===== src/rtl/ex_wb_stage.sv =====
// EX/WB pipeline register and write-back stage: latches the ALU result, commits it once into the register file.
// Optional macro WB_BYPASS_EN forwards the value being committed onto the rs read port in the same cycle.
module ex_wb_stage #(
  parameter int unsigned DATA_W = 8,
  parameter int unsigned REG_N  = 8,
  parameter int unsigned CNT_W  = 16,
  localparam int unsigned ADDR_W = (REG_N > 1) ? $clog2(REG_N) : 1
) (
  input  logic              clk,
  input  logic              reset,
  input  logic              ex_valid,
  input  logic [DATA_W-1:0] ex_ans,
  input  logic [ADDR_W-1:0] ex_rd,
  input  logic              ex_reg_write,
  input  logic              stall,
  input  logic              flush,
  input  logic [ADDR_W-1:0] rs_addr,
  output logic [DATA_W-1:0] rs_data,
  output logic [DATA_W-1:0] wb_data,
  output logic [ADDR_W-1:0] wb_rd,
  output logic              wb_reg_write,
  output logic [CNT_W-1:0]  retire_count
);

  logic              valid_q, valid_d;
  logic              done_q,  done_d;
  logic [DATA_W-1:0] data_q,  data_d;
  logic [ADDR_W-1:0] rd_q,    rd_d;
  logic              rw_q,    rw_d;
  logic [CNT_W-1:0]  retire_q, retire_d;
  logic [DATA_W-1:0] regs_q [REG_N];
  logic [DATA_W-1:0] regs_d [REG_N];

  logic commit;
  logic we;

  // An entry commits only in its first WB cycle; done_q remembers it across stalls.
  assign commit = valid_q & ~done_q;
  assign we     = commit & rw_q;

  always_comb begin
    valid_d  = valid_q;
    done_d   = done_q;
    data_d   = data_q;
    rd_d     = rd_q;
    rw_d     = rw_q;
    retire_d = retire_q;
    regs_d   = regs_q;

    if (flush) begin
      valid_d = 1'b0;
      done_d  = 1'b0;
    end else if (stall) begin
      done_d = done_q | commit;
    end else begin
      valid_d = ex_valid;
      data_d  = ex_ans;
      rd_d    = ex_rd;
      rw_d    = ex_reg_write;
      done_d  = 1'b0;
    end

    // The resident entry writes even when the stage is being flushed or stalled.
    if (we) begin
      regs_d[rd_q] = data_q;
    end

    if (commit) begin
      retire_d = retire_q + CNT_W'(1);
    end
  end

  always_ff @(posedge clk or posedge reset) begin
    if (reset) begin
      valid_q  <= 1'b0;
      done_q   <= 1'b0;
      data_q   <= '0;
      rd_q     <= '0;
      rw_q     <= 1'b0;
      retire_q <= '0;
      regs_q   <= '{default: '0};
    end else begin
      valid_q  <= valid_d;
      done_q   <= done_d;
      data_q   <= data_d;
      rd_q     <= rd_d;
      rw_q     <= rw_d;
      retire_q <= retire_d;
      regs_q   <= regs_d;
    end
  end

  assign wb_data      = data_q;
  assign wb_rd        = rd_q;
  assign wb_reg_write = valid_q & rw_q;
  assign retire_count = retire_q;

  // Combinational read port feeding the ALU operand.
  always_comb begin
    rs_data = regs_q[rs_addr];
`ifdef WB_BYPASS_EN
    if (we && (rs_addr == rd_q)) begin
      rs_data = data_q;
    end
`endif
  end

endmodule


===== config.mk =====
export PLATFORM = ihp-sg13g2
export DESIGN_NAME = ex_wb_stage
export DESIGN_NICKNAME = d
export VERILOG_FILES = /design/src/rtl/ex_wb_stage.sv
export SDC_FILE = /design/constraint.sdc
export NUM_CORES = 1
export LEC_CHECK = 0
export BUFFER_PORTS_ARGS = -buffer_cell sg13g2_buf_2
export CORE_ASPECT_RATIO = 0.5
export CORE_MARGIN = 25
export CORE_UTILIZATION = 28
export DETAILED_ROUTE_END_ITERATION = 7
export MAX_ROUTING_LAYER = Metal4
export SKIP_CTS_REPAIR_TIMING = 1
export SLEW_MARGIN = 10
export SYNTH_ARGS = -nofsm -noshare
export SYNTH_HDL_FRONTEND = slang
export SYNTH_SLANG_ARGS = --single-unit
export TNS_END_PERCENT = 10

===== constraint.sdc =====
create_clock -name clk -period 3.05 [get_ports clk]
set_input_delay 0.4575 -clock clk [delete_from_list [all_inputs] [get_ports clk]]
set_output_delay 0.4575 -clock clk [all_outputs]
set_load 0.02 [all_outputs]

# After elaboration in Yosys (flattened, before gate mapping)
# Index checks and enable logic that the tools add are counted.
dict set report word_totals {
  output_inout_bits 36
  ff_bits 94
  inputBits 20
  wordCells 40
}
dict set report classes {
  addsub 1
  n_mux 10
  n_bitwise 9
  n_reduce_logical 2
  eq_ne 1
  order_cmp 3
}
# cell n
set ops {}
lappend ops {{64-bit bitwise mux} 1}
lappend ops {{8-bit binary-select mux with 3-bit select} 1}
lappend ops {{8-bit demux with 3-bit select} 1}
lappend ops {{8-bit 2-to-1 mux} 3}
lappend ops {{16-bit by 1-bit adder with 16-bit output (second input constant)} 1}
lappend ops {{4-bit greater-or-equal comparator (second input constant)} 2}
lappend ops {{3-bit inverter with 4-bit output} 2}
lappend ops {{4-bit by 1-bit < comparator with 1-bit output (second input constant)} 1}
lappend ops {{1-bit 2-to-1 mux} 4}
lappend ops {{1-bit AND} 3}
lappend ops {{1-bit inverter} 3}
lappend ops {{2-bit by 1-bit inequality test with 1-bit output (second input constant)} 1}
lappend ops {{2-bit AND reduction} 1}
lappend ops {{1-bit logical AND} 1}
lappend ops {{1-bit OR} 1}

# Longest topological paths before layout
dict set report depth {
  ltp_word 6
  depth_mapped 4
  mapped_depth_nobuf 4
}

# Worst setup path after synthesis
# No wires, ideal clock.
dict set report synth_timing {
  kind {input to output}
  startpoint {in rs_addr[0]}
  endpoint {out rs_data[0]}
  arrival_time_ns 1.271
  n_path_buf 2
  path_stages 4
  setup_slack_ns 1.322
  t_required_ns 2.592
  cell_sequence {buf_2 buf_2 mux4_1 mux2_1}
}
dict set report synth_between {
  elab_chain_cells 4
}
# element line
set synth_rtl {}
lappend synth_rtl {{start: declaration} 17} ;# input logic [ADDR_W-1:0] rs_addr,
lappend synth_rtl {{3-bit inverter with 4-bit output (not written as such)} 100} ;# rs_data = regs_q[rs_addr];
lappend synth_rtl {{8-bit binary-select mux with 3-bit select} 100}
lappend synth_rtl {{8-bit 2-to-1 mux (not written as such) (2 in series)} 100}
lappend synth_rtl {{end: declaration} 18} ;# output logic [DATA_W-1:0] rs_data,
# Every way passes these cells. The select of a mux whose other input is x is not followed.

# Worst setup path in the final report
dict set report layout_timing {
  startpoint {in rs_addr[0]}
  endpoint {out rs_data[4]}
}
# Same word-level chain as after synthesis.

==> impl_metrics.json <==
{
  "grt_antenna_before_repair": 0,
  "fin_ws_ps": 1115,
  "cts.reportedPaths.clkPinSlew_ps": 30,
  "skew_ps": 9.427,
  "p_int_uw": 3115,
  "port_buffers": 55,
  "ant_nets": 0,
  "fmax_ghz": 0.5167,
  "leakage_uw": 1.155,
  "critPathSlowestCell": "buf_1",
  "htree_levels": 4,
  "vias": 2373,
  "finish.instance_area_mm2": 0.008903,
  "outcome": "finished with violations",
  "die-area_mm2": 0.04704,
  "final-seq-area_mm2": 0.004605,
  "pre_cts_ws_ps": 1111,
  "grt_pass1_wl_um": 20320,
  "wl_per_cell_um": 36.58,
  "ios": 56,
  "cts_buffers": 17,
  "cts_tree": "built",
  "cp_max_fo": 8,
  "fin_crit_ps": 1935,
  "cts.path.max_buffers": 2,
  "slew_viol_final": 0,
  "first_pass_iters": 4,
  "die_x_um": 282.8,
  "power_frac_clock": 0.304,
  "start_util": 0.2885,
  "cp_slowest_stage_delay_ps": 360,
  "layout_commonest_cell": "dfrbpq_1",
  "p_sw_uw": 672.3,
  "ys_types": 26,
  "synthesis.area_mm2": 0.007584,
  "core_area_mm2": 0.02629,
  "routed_wl_um": 13170,
  "cp.required_ps": 2590,
  "p_per_area_mw_per_mm2": 425.5,
  "cts_root_buf": "buf_8",
  "insertion_delay_ps": 290,
  "place_congestion": 0.5563,
  "rsz0062_at_grt": "no",
  "max_slew_margin": 0.6929,
  "multi_input_area_mm2": 0.002805,
  "synth_seq_cells": 94,
  "fin_nets": 380,
  "rows": 30,
  "avgSynthCellArea_um2": 27.48,
  "min_period_over_period": 0.6346,
  "setup_viol": 0,
  "first_global_vias": 2665,
  "area_growth_pct": 17.39,
  "crit_path_end_kind": "output port",
  "cpMostUsedCell": "buf_2",
  "mostFrequentLayoutCells": "dfrbpq_1 (94), mux2_1 (82), buf_2 (55)",
  "tap_cells": 0,
  "syn_nets": 296,
  "worstPathArrival_ps": 1480,
  "seq_area_frac_synth": 0.6072,
  "via_per_inst": 6.592,
  "cts.sink_count": 94,
  "grt_remaining_overflow": 0,
  "nFillCells": 1586,
  "hold_path.class": "reg -> reg",
  "power_frac_seq": 0.577,
  "power_frac_comb": 0.119,
  "crit_chain": "buf_2 -> buf_1 -> mux4_1 -> mux2_1 -> buf_2",
  "worstMarginPinSlew_ps": 770.0,
  "dp_hpwl_um": 9579,
  "drt_iter0_drc": 143,
  "n_antenna_cell": 0,
  "peakVddDrop_v": 0.006694,
  "synthCells": 276,
  "maxCapViolCount": 0,
  "grt_max_degree": 17,
  "switching_share": 0.1775,
  "violations": "max-fanout violations",
  "gr-usage-all-layers": 0.05247,
  "drive_above_1_share": 0.2306,
  "yosys_warnings": 1,
  "worst-setup-path-type": "in -> out",
  "start_kind": "primary input",
  "place_area_mm2": 0.008143,
  "drv_fanout": 1,
  "tns_ps": 0,
  "final_hold_viol_count": 0,
  "drc": 0,
  "die_h_um": 166.4
}
## area by class of cell
cell class | instances | area share
inverter | 7 | 0.004280
timing repair buffer | 82 | 0.07805
multi-input combinational | 158 | 0.3151
clock buffer | 17 | 0.08417
sequential | 94 | 0.5172
clock inverter | 2 | 0.001223
## path summary, 6_finish.rpt
path | startpoint | to | slack (ps) | depth (start not counted)
max | rs_addr[0] | rs_data[4] | 1110 | 5
min | retire_count[15] | retire_count[15] | 280 | 1
max reg2reg | valid_q | regs_q[45] | 1520 | 4
min reg2reg | retire_count[15] | retire_count[15] | 280 | 1
max in group asynchronous | reset | regs_q[50] | 1720 | 5
min in group asynchronous | reset | regs_q[12] | 540 | 2
## critical path, delay by kind of cell
family,cells,cell delay [ps]
buffers and inverters,3,580
multiplexers,2,440
## sequential cells by signal, indices dropped and copies added (netlist names)
register / count
rw_q: 1
retire_count: 16
valid_q: 1
done_q: 1
wb_rd: 3
regs_q: 64
wb_data: 8
## synth_stat cells
master    instances  area share
dfrbpq_1         94        0.61
mux2_1           82        0.20
mux4_1           16       0.080
buf_1            13       0.012
nand2_1          11       0.011
xnor2_1          11       0.021
inv_1             7      0.0050
xor2_1            5      0.0096
nand3_1           4      0.0048
nand4_1           4      0.0057
nor2_1            4      0.0038
nor3_2            4      0.0086
nor4_2            4       0.011
buf_2             3      0.0036
nor3_1            2      0.0024
o21ai_1           2      0.0024
a21oi_1           1      0.0012
and2_1            1      0.0012
and3_1            1      0.0017
buf_4             1      0.0019
nand2_2           1      0.0014
nand3b_1          1      0.0017
nor2_2            1      0.0014
nor2b_1           1      0.0012
nor2b_2           1      0.0017
nor4_1            1      0.0014
## per-stage QoR
step             util  power (uW)  std cells  hold slack (ps)
6_report       0.3386        3788        360            279.1
5_1_grt        0.3386        3919        360            300.5
4_1_cts        0.3386        3818        360            283.2
3_5_place_dp   0.3097        2662        341            274.1
3_3_place_gp   0.3097        2654        341            270.3
2_1_floorplan       -        2499        276            292.7
## metal layers
metal / track usage / wire [um] / part of all wire / up-vias
Metal5: - / 0 / 0 / -
Metal3: 0.05515 / 5093 / 0.39 / 25
Metal2: 0.1015 / 7859 / 0.60 / 1095
Metal1: - / - / - / 1253
Metal4: 0 / 216 / 0.016 / 0
## cells by family (layout without fill, tap and decap cells)
logic type,count (synthesis),count (layout),synth area share
compound gates,3,3,0.003589
xor+xnor,16,16,0.03062
buf+inv,24,108,0.02297
flops,94,94,0.6072
mux,98,98,0.2766
simple gates,41,41,0.05909
## power by group through the flow
stage / combinational [uW] / sequential [uW] / clock (uW)
after floorplan: 313 / 2190 / 0
after global placement: 452 / 2200 / 0
final: 452 / 2190 / 1150
after CTS: 461 / 2190 / 1170
after global routing: 496 / 2210 / 1210
after detailed placement: 456 / 2210 / 0
No activity file was read; power rests on OpenSTA's default activity.
